==> config.mk <==
export PLATFORM = ihp-sg13g2
export DESIGN_NAME = pyc_sync_fifo
export DESIGN_NICKNAME = d
export VERILOG_FILES = /design/src/rtl/pyc_fifo_pkg.sv /design/src/rtl/pyc_fifo_mem.sv /design/src/rtl/pyc_sync_fifo.sv
export SDC_FILE = /design/constraint.sdc
export NUM_CORES = 1
export LEC_CHECK = 0
export BUFFER_PORTS_ARGS = -buffer_cell sg13g2_buf_2
export CORE_ASPECT_RATIO = 1.25
export CORE_UTILIZATION = 52
export CTS_CLUSTER_DIAMETER = 100
export DETAILED_ROUTE_END_ITERATION = 6
export PLACE_DENSITY = 0.77
export SLEW_MARGIN = 25
export SYNTH_ARGS = -nofsm -noshare
export SYNTH_HDL_FRONTEND = slang
export SYNTH_HIERARCHICAL = 1
export SYNTH_SLANG_ARGS = --single-unit
export TNS_END_PERCENT = 1
==> constraint.sdc <==
create_clock -name clk -period 1.5 [get_ports clk]
set_input_delay 0.075 -clock clk [delete_from_list [all_inputs] [get_ports clk]]
set_output_delay 0.075 -clock clk [all_outputs]
set_load 0.05 [all_outputs]
==> src/rtl/pyc_fifo_pkg.sv <==
// Shared FIFO sizing helpers: ceiling log2, occupancy-counter width and pointer width.
package pyc_fifo_pkg;

  function automatic int pyc_clog2(input int n);
    int r;
    r = 0;
    for (int i = 0; i < 32; i++)
      if ((1 << r) < n) r++;
    return r;
  endfunction

  // count must represent 0..depth inclusive
  function automatic int pyc_cnt_w(input int depth);
    return pyc_clog2(depth + 1);
  endfunction

  function automatic int pyc_ptr_w(input int entries);
    return (entries <= 1) ? 1 : pyc_clog2(entries);
  endfunction

endpackage

==> src/rtl/pyc_fifo_mem.sv <==
// Storage array behind the output register: one write port, asynchronous read.
module pyc_fifo_mem #(
  parameter int WIDTH   = 8,
  parameter int ENTRIES = 3,
  parameter int AW      = 2
) (
  input  logic             clk,
  input  logic             we,
  input  logic [AW-1:0]    waddr,
  input  logic [WIDTH-1:0] wdata,
  input  logic [AW-1:0]    raddr,
  output logic [WIDTH-1:0] rdata
);

  logic [WIDTH-1:0] mem [ENTRIES];

  always_ff @(posedge clk)
    if (we) mem[waddr] <= wdata;

  assign rdata = mem[raddr];

endmodule

==> src/rtl/pyc_sync_fifo.sv <==
// Synchronous FIFO with registered output stage; all outputs come straight from flops.
// Define PYC_SYNC_FIFO_WATERMARK_EN to add the max_count high-water-mark output.
module pyc_sync_fifo import pyc_fifo_pkg::*; #(
  parameter int WIDTH      = 8,
  parameter int DEPTH      = 4,
  parameter int AFULL_LVL  = DEPTH - 1,
  parameter int AEMPTY_LVL = 1
) (
  input  logic                       clk,
  input  logic                       rst,
  input  logic                       in_valid,
  output logic                       in_ready,
  input  logic [WIDTH-1:0]           in_data,
  output logic                       out_valid,
  input  logic                       out_ready,
  output logic [WIDTH-1:0]           out_data,
  input  logic                       flush,
  output logic [pyc_cnt_w(DEPTH)-1:0] count,
  output logic                       almost_full,
  output logic                       almost_empty
`ifdef PYC_SYNC_FIFO_WATERMARK_EN
  ,
  output logic [pyc_cnt_w(DEPTH)-1:0] max_count
`endif
);

  localparam int CW = pyc_cnt_w(DEPTH);
  localparam int SE = DEPTH - 1;
  localparam int PW = pyc_ptr_w(SE);
  localparam logic [CW-1:0] FULL_C = CW'(DEPTH);
  localparam logic [CW-1:0] AF_C   = CW'(AFULL_LVL);
  localparam logic [CW-1:0] AE_C   = CW'(AEMPTY_LVL);
  localparam logic [PW-1:0] LAST_P = PW'(SE - 1);

`ifndef SYNTHESIS
  initial begin
    if (DEPTH < 2 || AFULL_LVL > DEPTH || AEMPTY_LVL >= DEPTH) begin
      $error("pyc_sync_fifo: bad parameters DEPTH=%0d AFULL_LVL=%0d AEMPTY_LVL=%0d",
             DEPTH, AFULL_LVL, AEMPTY_LVL);
      $finish;
    end
  end
`endif

  // explicit compare so non-power-of-two storage wraps correctly
  function automatic logic [PW-1:0] ptr_inc(input logic [PW-1:0] p);
    return (p == LAST_P) ? '0 : p + 1'b1;
  endfunction

  logic [PW-1:0]    wr_ptr, rd_ptr, wr_ptr_nxt, rd_ptr_nxt;
  logic [CW-1:0]    cnt_nxt;
  logic             ov_nxt;
  logic [WIDTH-1:0] od_nxt, sto_rdata;
  logic             push, pop, sto_empty, out_load, bypass, sto_wr, sto_rd;

  assign push      = in_valid & in_ready;
  assign pop       = out_valid & out_ready;
  // storage occupancy is count minus the output register
  assign sto_empty = (count == CW'(out_valid));
  assign out_load  = ~out_valid | pop;
  assign sto_rd    = out_load & ~sto_empty;
  assign bypass    = out_load & sto_empty & push;
  assign sto_wr    = push & ~bypass & ~flush;

  always_comb begin
    wr_ptr_nxt = sto_wr ? ptr_inc(wr_ptr) : wr_ptr;
    rd_ptr_nxt = sto_rd ? ptr_inc(rd_ptr) : rd_ptr;
    ov_nxt     = out_valid;
    od_nxt     = out_data;
    if (out_load) begin
      if (!sto_empty) begin
        ov_nxt = 1'b1;
        od_nxt = sto_rdata;
      end else if (push) begin
        ov_nxt = 1'b1;
        od_nxt = in_data;
      end else begin
        ov_nxt = 1'b0;
        od_nxt = '0;
      end
    end
    cnt_nxt = count;
    if (push && !pop)      cnt_nxt = count + 1'b1;
    else if (pop && !push) cnt_nxt = count - 1'b1;
    if (flush) begin
      wr_ptr_nxt = '0;
      rd_ptr_nxt = '0;
      ov_nxt     = 1'b0;
      od_nxt     = '0;
      cnt_nxt    = '0;
    end
  end

  always_ff @(posedge clk) begin
    if (rst) begin
      wr_ptr       <= '0;
      rd_ptr       <= '0;
      count        <= '0;
      out_valid    <= 1'b0;
      out_data     <= '0;
      in_ready     <= 1'b1;
      almost_full  <= (AFULL_LVL == 0);
      almost_empty <= 1'b1;
    end else begin
      wr_ptr       <= wr_ptr_nxt;
      rd_ptr       <= rd_ptr_nxt;
      count        <= cnt_nxt;
      out_valid    <= ov_nxt;
      out_data     <= od_nxt;
      in_ready     <= (cnt_nxt != FULL_C);
      almost_full  <= (cnt_nxt >= AF_C);
      almost_empty <= (cnt_nxt <= AE_C);
    end
  end

`ifdef PYC_SYNC_FIFO_WATERMARK_EN
  always_ff @(posedge clk) begin
    if (rst || flush)          max_count <= '0;
    else if (cnt_nxt > max_count) max_count <= cnt_nxt;
  end
`endif

  pyc_fifo_mem #(
    .WIDTH   (WIDTH),
    .ENTRIES (SE),
    .AW      (PW)
  ) u_mem (
    .clk   (clk),
    .we    (sto_wr),
    .waddr (wr_ptr),
    .wdata (in_data),
    .raddr (rd_ptr),
    .rdata (sto_rdata)
  );

endmodule

==> results of run 1 <==
-- sequential cells by signal (all words and copies together) (netlist names) --
name          count
count             3
out_valid         1
rd_ptr            2
almost_empty      1
in_ready          1
almost_full       1
u_mem/mem        24
wr_ptr            2
out_data          8
-- routing by layer --
metal   track usage, %  vias up
Metal4          0.0928        0
Metal5               0        -
Metal2            18.5      749
Metal3            9.18       30
Metal1               -      931
-- through the flow --
step | total power [mW] | setup slack, ns | utilization [%]
after floorplan | 2.00 | 0.0114 | -
after global placement | 2.07 | 0.152 | 61.8
after detailed placement | 2.08 | 0.111 | 61.8
after CTS | 2.56 | 0.0956 | 64.0
after global routing | 2.65 | 0.0158 | 64.0
final | 2.55 | 0.0907 | 64.0
-- cell usage in the layout, fill, tap and decap left out, types with 8 or more instances in the layout --
| cell type | instances |
|---|---|
| dfrbpq_1 | 41 |
| buf_2 | 28 |
| tiehi | 43 |
| and4_1 | 8 |
| nor2b_1 | 8 |
| inv_1 | 17 |
| nand2_1 | 11 |
| a21oi_1 | 13 |
| a22oi_1 | 8 |
| buf_4 | 9 |
| buf_1 | 20 |
| mux2_1 | 29 |
| o21ai_1 | 23 |
-- final cells by class --
class                           instances  area, um^2
Tie cell                               43         312
Clock inverter                          5        27.2
Sequential cell                        43        2110
Clock buffer                            9         131
Multi-Input combinational cell        143        1670
Inverter                               14        83.5
Timing Repair Buffer                   48         399
Fill cell                             384        2660
-- report_power, final --
group | internal, mW | switching, mW | total (mW)
Clock | 0.230 | 0.258 | 0.489
Sequential | 1.70 | 0.0437 | 1.74
Combinational | 0.147 | 0.167 | 0.314
Total | 2.08 | 0.468 | 2.55
-- cell families (layout without fill, tap and decap cells) --
logic type,Yosys count,after routing
AND/OR/NAND/NOR,64,64
AO/OA/AOI/OAI,48,48
flip-flops,43,43
multiplexers,29,29
buffers and inverters,28,76
other,2,43
XOR/XNOR,2,2
-- path summary, 6_finish.rpt --
check / slack (ns) / end / from / depth (start not counted)
setup / recovery: 0.09 / u_mem/mem[0][5] / out_valid / 8
hold / removal: 0.06 / u_mem/mem[0][2] / in_data[2] / 2
setup reg to reg: 0.09 / u_mem/mem[0][5] / out_valid / 8
hold reg to reg: 0.32 / u_mem/mem[0][0] / u_mem/mem[0][0] / 1
-- worst max-delay path, cell delays in order, from the launching register on --
cell and delay [ns]:
dfrbpq_2 0.21, and2_2 0.11, mux2_1 0.19, a21o_2 0.19, nor2_2 0.11, inv_4 0.04, nor3_2 0.09, buf_2 0.17
mux2_1 0.19
==> flow_summary.yaml, run 1 <==
flow_run:
  drv_cap: 0
clock_tree:
  cts_max_path_buffers: 2
  hold_buffers: 0
  cts_inserted_buffers: 9
  cts_tree: "done"
  htree_num_levels: 3
  clk_latency_ns: 0.23
  cts-root-buf: "buf_4"
  clock-sinks: 43
  cts.clk_slew.worst_paths_ns: 0.04
  postCtsSetupRepairBufs: 0
  post_cts_resized: 0
placed_design:
  dp_hpwl_mm: 5.40
  dp_cells: 291
  gp_congestion: 0.475
  placed_area_um2: 4570
  port-buffer-count: 27
final_layout:
  layout-drive-gt1-share_pct: 16.1
  syn2layout_area_growth_pct: 17.4
  antenna_cells: 0
  final_cells: 305
  post-route-cell-area_um2: 4730
  nets: 315
sta:
  hold_viol_final: 0
  drv_fanout: 0
  clock_skew_ns: 0.00468
  fmaxAchievable_mhz: 710
  finalCritPeriodShare_pct: 94.0
  fin_setup_tns_ns: 0
  post-route-min-period_ns: 1.41
  max_slew_margin_pct: 87.9
  worstMarginPinSlew_ns: 0.304
  holdWs_ns: 0.0618
  final_max_slew_viol_count: 0
  setup_violations: 0
  rsz0062_at_grt: "false"
routing:
  metal2_length_mm: 3.96
  wl_metal3_mm: 2.82
  via_count: 1710
  wirelength_mm: 6.96
  initialDrtViolationCount: 80
  remaining_drc_errors: 0
  viasPerCell: 5.61
  drtAntennaViolNets: 0
  top_layer: "Metal4"
  drt-wirelength-per-cell_um: 22.8
  route.metal4.wl_um: 181
  first_pass_iters: 4
grt:
  overflow: 0
  grt_pass1_wl_mm: 10.9
  grt_max_degree: 9
  grt_pass1_vias: 1686
  grt.total_usage_pct: 6.69
  grt_antenna_before_repair: 0
critical_path:
  cp.required_ns: 1.61
  startpoint_type: "flop"
  critical_path_class: "reg -> reg"
  arrival_ns: 1.52
  crit_fanout: 8
  end_kind: "flop"
floorplan:
  core_um2: 7390
  taps: 0
  die-area_um2: 15200
  die_w_um: 114
  initial_core_util_pct: 54.5
  die_h_um: 133
  rows: 25
  io_pins: 28
synth:
  synth_xor_area_share_pct: 0.721
  ys_seq_elements: 43
  ys_warn_count: 4
  synth-seq-area-share_pct: 52.3
  synth_most_common_cell: "dfrbpq_1"
  synth-compound-area-share_pct: 11.7
  yosys.area_share.simple_pct: 15.9
  synth_area_per_cell_um2: 18.6
  synth_comb_area_leader: "simple AND/OR/NAND/NOR gates"
  ys_types: 35
  synth_area_um2: 4030
  synth_area_leaders: "dfrbpq_1, mux2_1, o21ai_1"
  synth_top_area_cell: "dfrbpq_1"
  netlist_top_cells_count: "dfrbpq_1, mux2_1, o21ai_1"
  synth_flop_cell: "dfrbpq_1"
  syn_inst: 216
  synth_mux_area_share_pct: 13.1
  synth_top_area_share_pct: 52.3
worst_hold_path:
  hp-class: "in -> reg"
power_and_ir_drop:
  powerDensity_nw_per_um2: 538
  power_leakage_nw: 189
  peakVddDrop_mv: 5.70
status:
  outcome: "completed"
No activity file was read; power rests on OpenSTA's default activity.
==> inputs of run 2 (changes only) <==
==> constraint.sdc (replaced) <==
create_clock -name clk -period 1.2 [get_ports clk]
set_input_delay 0.06 -clock clk [delete_from_list [all_inputs] [get_ports clk]]
set_output_delay 0.06 -clock clk [all_outputs]
set_load 0.05 [all_outputs]
==> run 2 against run 1 <==
Effect of this change: final cell count up 3.6%; flip-flop and latch count unchanged; total power up 26%; maximum frequency up 20%; worst hold slack worse by 0.022 ns; global-route usage up 0.18 points; register-to-register slack worse by 0.06 ns; non-clock buffer count up 9; via count up 3.2%; final area up 2.6%; critical endpoint is now u_mem/mem[1][1].
==> flow_summary.yaml, run 2 (synthesized netlist as in run 1, its figures left out) <==
power_and_ir_drop:
  peakVddDrop_mv: 5.08
  power_leakage_nw: 179
  powerDensity_nw_per_um2: 661
  total_power_mw: 3.21
status:
  outcome: "completed"
sta:
  rsz0062_at_grt: "true"
  holdWs_ns: 0.0401
  final_max_slew_viol_count: 0
  worstMarginPinSlew_ns: 0.320
  setup_violations: 0
  max_slew_margin_pct: 87.2
  finalCritPeriodShare_pct: 97.6
  fmaxAchievable_mhz: 854
  fin_setup_tns_ns: 0
  hold_viol_final: 0
  fin_ws_ns: 0.0285
  clock_skew_ns: 0.0104
  drv_fanout: 0
  post-route-min-period_ns: 1.17
floorplan:
  initial_core_util_pct: 54.5
  die_w_um: 114
  io_pins: 28
  core_um2: 7390
  die_h_um: 133
  taps: 0
  die-area_um2: 15200
  rows: 25
clock_tree:
  cts.clk_slew.worst_paths_ns: 0.05
  cts_inserted_buffers: 9
  cts_tree: "done"
  htree_num_levels: 3
  clk_latency_ns: 0.23
  cts_max_path_buffers: 2
  clock-sinks: 43
  cts-root-buf: "buf_4"
final_layout:
  post-route-cell-area_um2: 4850
  layout_common_cells: "tiehi, dfrbpq_1, buf_2"
  fillers: 384
  largest_reg_flops: 24
  antenna_cells: 0
  final_common_cell: "tiehi"
  regArea_um2: 2110
  post-route-util_pct: 65.6
  layout-drive-gt1-share_pct: 17.7
  largest-register: "u_mem/mem"
  final_cells: 316
  largestRegisters: "u_mem/mem (24), out_data (8), count (3)"
  syn2layout_area_growth_pct: 20.5
  multi_input_area_um2: 1670
  nets: 324
critical_path:
  r2r_end: "u_mem/mem[1][1]"
  r2r_start: "out_valid"
  crit_fanout: 4
  ff2ff_setup_slack_ns: 0.03
  end_kind: "flop"
  critical_path_class: "reg -> reg"
  r2r_cells: 7
  cp.required_ns: 1.31
  startpoint_type: "flop"
  arrival_ns: 1.28
routing:
  wirelength_mm: 7.04
  viasPerCell: 5.59
  drt-wirelength-per-cell_um: 22.3
  first_pass_iters: 4
  via_count: 1765
  drtAntennaViolNets: 0
  initialDrtViolationCount: 142
  remaining_drc_errors: 0
placed_design:
  place_ws_ns: 0.0119
  port-buffer-count: 27
  gp_congestion: 0.465
  dp_hpwl_mm: 5.38
  placed_area_um2: 4660
  dp_cells: 299
grt:
  top_usage_layer: "Metal2"
  grt_max_degree: 9
  grt_pass1_vias: 1751
  grt.total_usage_pct: 6.87
  grt_antenna_before_repair: 0
  grtUsagemetal4_pct: 0.0928
  overflow: 0
  grtUsagemetal2_pct: 18.1
  metal3_usage_pct: 10.2
  grt_pass1_wl_mm: 11.1
worst_hold_path:
  hp-class: "in -> reg"
  whs_path_depth: 2
  hold_end: "u_mem/mem[1][4]"
  hp-start: "in_data[4]"
flow_run:
  drv_cap: 0
run 2: cell types whose count changed in the layout (fill, tap and decap cells not counted), sizes merged:
cell / before / now
buf: 57 / 68
run 2: per-layer routing:
layer,wire (um),vias up
Metal1,-,956
Metal2,3860,747
Metal3,2860,62
Metal4,312,0
Metal5,0,-
run 2: worst max-delay path by stage:
stage / from / end / slack [ns] / cells past startpoint
5_1_grt: out_valid / u_mem/mem[1][5] / -0.05 / 7
3_5_place_dp: out_valid / u_mem/mem[0][4] / 0.01 / 8
2_1_floorplan: count[0] / u_mem/mem[0][0] / -0.29 / 8
3_3_place_gp: out_valid / u_mem/mem[0][7] / 0.05 / 8
4_1_cts: out_valid / u_mem/mem[1][5] / 0.0004 / 7
6_report: out_valid / u_mem/mem[1][1] / 0.03 / 7
run 2: final cells by class:
class,count,share of cell area (%)
Clock buffer,11,2.99
Clock inverter,5,0.561
Inverter,14,1.72
Multi-Input combinational cell,143,34.4
Sequential cell,43,43.5
Tie cell,43,6.43
Timing Repair Buffer,57,10.4
run 2: power by group:
group	internal (mW)	total (mW)	switching (mW)
logic	0.193	0.399	0.206
registers	2.13	2.18	0.0503
clock network	0.307	0.634	0.327
run 2: critical path, stage by stage (launching register included):
cell      delay [ns]
dfrbpq_2        0.20
and2_2          0.09
mux2_1          0.12
a21o_2          0.14
nor2_2          0.10
nand3b_1        0.15
buf_4           0.13
mux2_1          0.14
run 2: what timing repair did:
| item | 4_1_cts | 5_1_grt |
|---|---|---|
| endpoints found under the setup margin | 0 | 29 |
| gates resized for setup | 0 | 5 |
| setup buffers | 0 | 1 |
| hold buffers | 0 | 0 |
==> inputs of run 3 (changes only) <==
--- a/config.mk
+++ b/config.mk
@@ -6,7 +6,7 @@
 export NUM_CORES = 1
 export LEC_CHECK = 0
 export BUFFER_PORTS_ARGS = -buffer_cell sg13g2_buf_2
-export CORE_ASPECT_RATIO = 1.25
+export CORE_ASPECT_RATIO = 0.8
 export CORE_UTILIZATION = 52
 export CTS_CLUSTER_DIAMETER = 100
 export DETAILED_ROUTE_END_ITERATION = 6
==> run 3 against run 2 <==
Effect of this change: core utilization decreased by 0.67 points; final cell count decreased by 2.5%; first-iteration DRC count down 63%; die area is the same; wire length up 2.6%; clock skew fell by 0.0055 ns; clock power fell by 3%.
==> flow_summary.yaml, run 3 (synthesized netlist as in run 1, its figures left out) <==
sta:
  rsz0062_at_grt: "true"
  final_max_slew_viol_count: 0
  hold_viol_final: 0
  setup_violations: 0
  clock_skew_ns: 0.00493
  drv_fanout: 0
  fin_setup_tns_ns: 0
  fmaxAchievable_mhz: 853
  worstMarginPinSlew_ns: 0.230
  max_slew_margin_pct: 90.8
  post-route-min-period_ns: 1.17
  finalCritPeriodShare_pct: 97.7
  fin_ws_ns: 0.0274
  holdWs_ns: 0.0382
final_layout:
  fillers: 402
  multi_input_area_um2: 1670
  final_cells: 308
  syn2layout_area_growth_pct: 19.4
  final_common_cell: "tiehi"
  largest-register: "u_mem/mem"
  nets: 318
  antenna_cells: 0
  largestRegisters: "u_mem/mem (24), out_data (8), count (3)"
  regArea_um2: 2110
  largest_reg_flops: 24
  layout-drive-gt1-share_pct: 18.5
  post-route-cell-area_um2: 4810
  post-route-util_pct: 65.0
  layout_common_cells: "tiehi, dfrbpq_1, buf_2"
worst_hold_path:
  hp-class: "in -> reg"
grt:
  grt_antenna_before_repair: 0
  overflow: 0
  grt_pass1_vias: 1827
  grt_max_degree: 9
  grt.total_usage_pct: 7.09
  grt_pass1_wl_mm: 11.6
critical_path:
  end_kind: "flop"
  crit_fanout: 8
  crit_path_frequent_cell: "mux2_1"
  critical_path_class: "reg -> reg"
  path_cells: "and2_2 -> mux2_1 -> a21o_2 -> nor2_2 -> nand3b_1 -> buf_8 -> mux2_1"
  startpoint_type: "flop"
  ff2ff_setup_slack_ns: 0.03
  cp.required_ns: 1.32
  cp_slowest_cell: "dfrbpq_2"
  critical-path-max-stage-delay_ns: 0.19
  arrival_ns: 1.29
routing:
  drtAntennaViolNets: 0
  first_pass_iters: 4
  wirelength_mm: 7.22
  initialDrtViolationCount: 53
  viasPerCell: 5.66
  drt-wirelength-per-cell_um: 23.4
  via_count: 1744
  remaining_drc_errors: 0
clock_tree:
  htree_num_levels: 3
  cts_tree: "done"
  clock-sinks: 43
  cts.clk_slew.worst_paths_ns: 0.04
  hold_buffers: 0
  clk_latency_ns: 0.23
  cts-root-buf: "buf_4"
  cts_inserted_buffers: 9
  cts_max_path_buffers: 2
floorplan:
  initial_core_util_pct: 54.4
  core_um2: 7400
  die_w_um: 133
  taps: 0
  rows: 20
  die-area_um2: 15200
  die_h_um: 114
  io_pins: 28
placed_design:
  place_ws_ns: 0.0147
  placed_area_um2: 4630
  dp_hpwl_mm: 5.32
  gp_congestion: 0.487
  dp_cells: 293
  port-buffer-count: 27
power_and_ir_drop:
  power_leakage_nw: 180
  powerDensity_nw_per_um2: 665
  peakVddDrop_mv: 5.29
  total_power_mw: 3.20
status:
  outcome: "completed"
flow_run:
  drv_cap: 0
run 3: changes by cell type in the layout (fill, tap and decap cells not counted), sizes merged:
cell | before | now
buf | 68 | 60
run 3: final timing paths:
check | from | end | depth (start not counted)
max | out_valid | u_mem/mem[2][3] | 7
min | in_data[2] | u_mem/mem[1][2] | 2
max reg2reg | out_valid | u_mem/mem[2][3] | 7
min reg2reg | u_mem/mem[0][6] | u_mem/mem[0][6] | 1
run 3: repair_timing:
item | 4_1_cts | 5_1_grt
endpoints found under the hold margin | 0 | 0
endpoints found under the setup margin | 1 | 19
resized for setup | 1 | 2
setup buffers | 1 | 0
pin swaps | 1 | 1
run 3: worst max-delay path, delay by kind of cell, from the launching register on:
| kind | cells | cell delay, ns |
|---|---|---|
| AOI/OAI and AO/OA | 1 | 0.14 |
| buffers and inverters | 1 | 0.13 |
| and+or+nand+nor | 3 | 0.33 |
| muxes | 2 | 0.26 |
| DFF | 1 | 0.19 |
run 3: layout make-up:
| type | count | area share (%) |
|---|---|---|
| inverters | 14 | 1.74 |
| clock buffers | 9 | 2.72 |
| repair buffers | 51 | 9.81 |
| tie cells | 43 | 6.49 |
| clock inverters | 5 | 0.566 |
| flip-flops and latches | 43 | 43.9 |
| multi-input cells | 143 | 34.8 |
run 3: per-layer routing:
metal,wire length (um),global-route usage (%),share of wire (%),vias to the layer above
Metal3,3360,11.8,47,44
Metal2,3720,17.1,51,758
Metal5,9,0,0.12,-
Metal1,-,-,-,938
Metal4,133,0.0963,1.8,4
run 3: where the power goes:
group | total, mW | internal [mW] | switching, mW
Combinational | 0.406 | 0.192 | 0.215
Clock | 0.617 | 0.288 | 0.328
Sequential | 2.18 | 2.13 | 0.0522
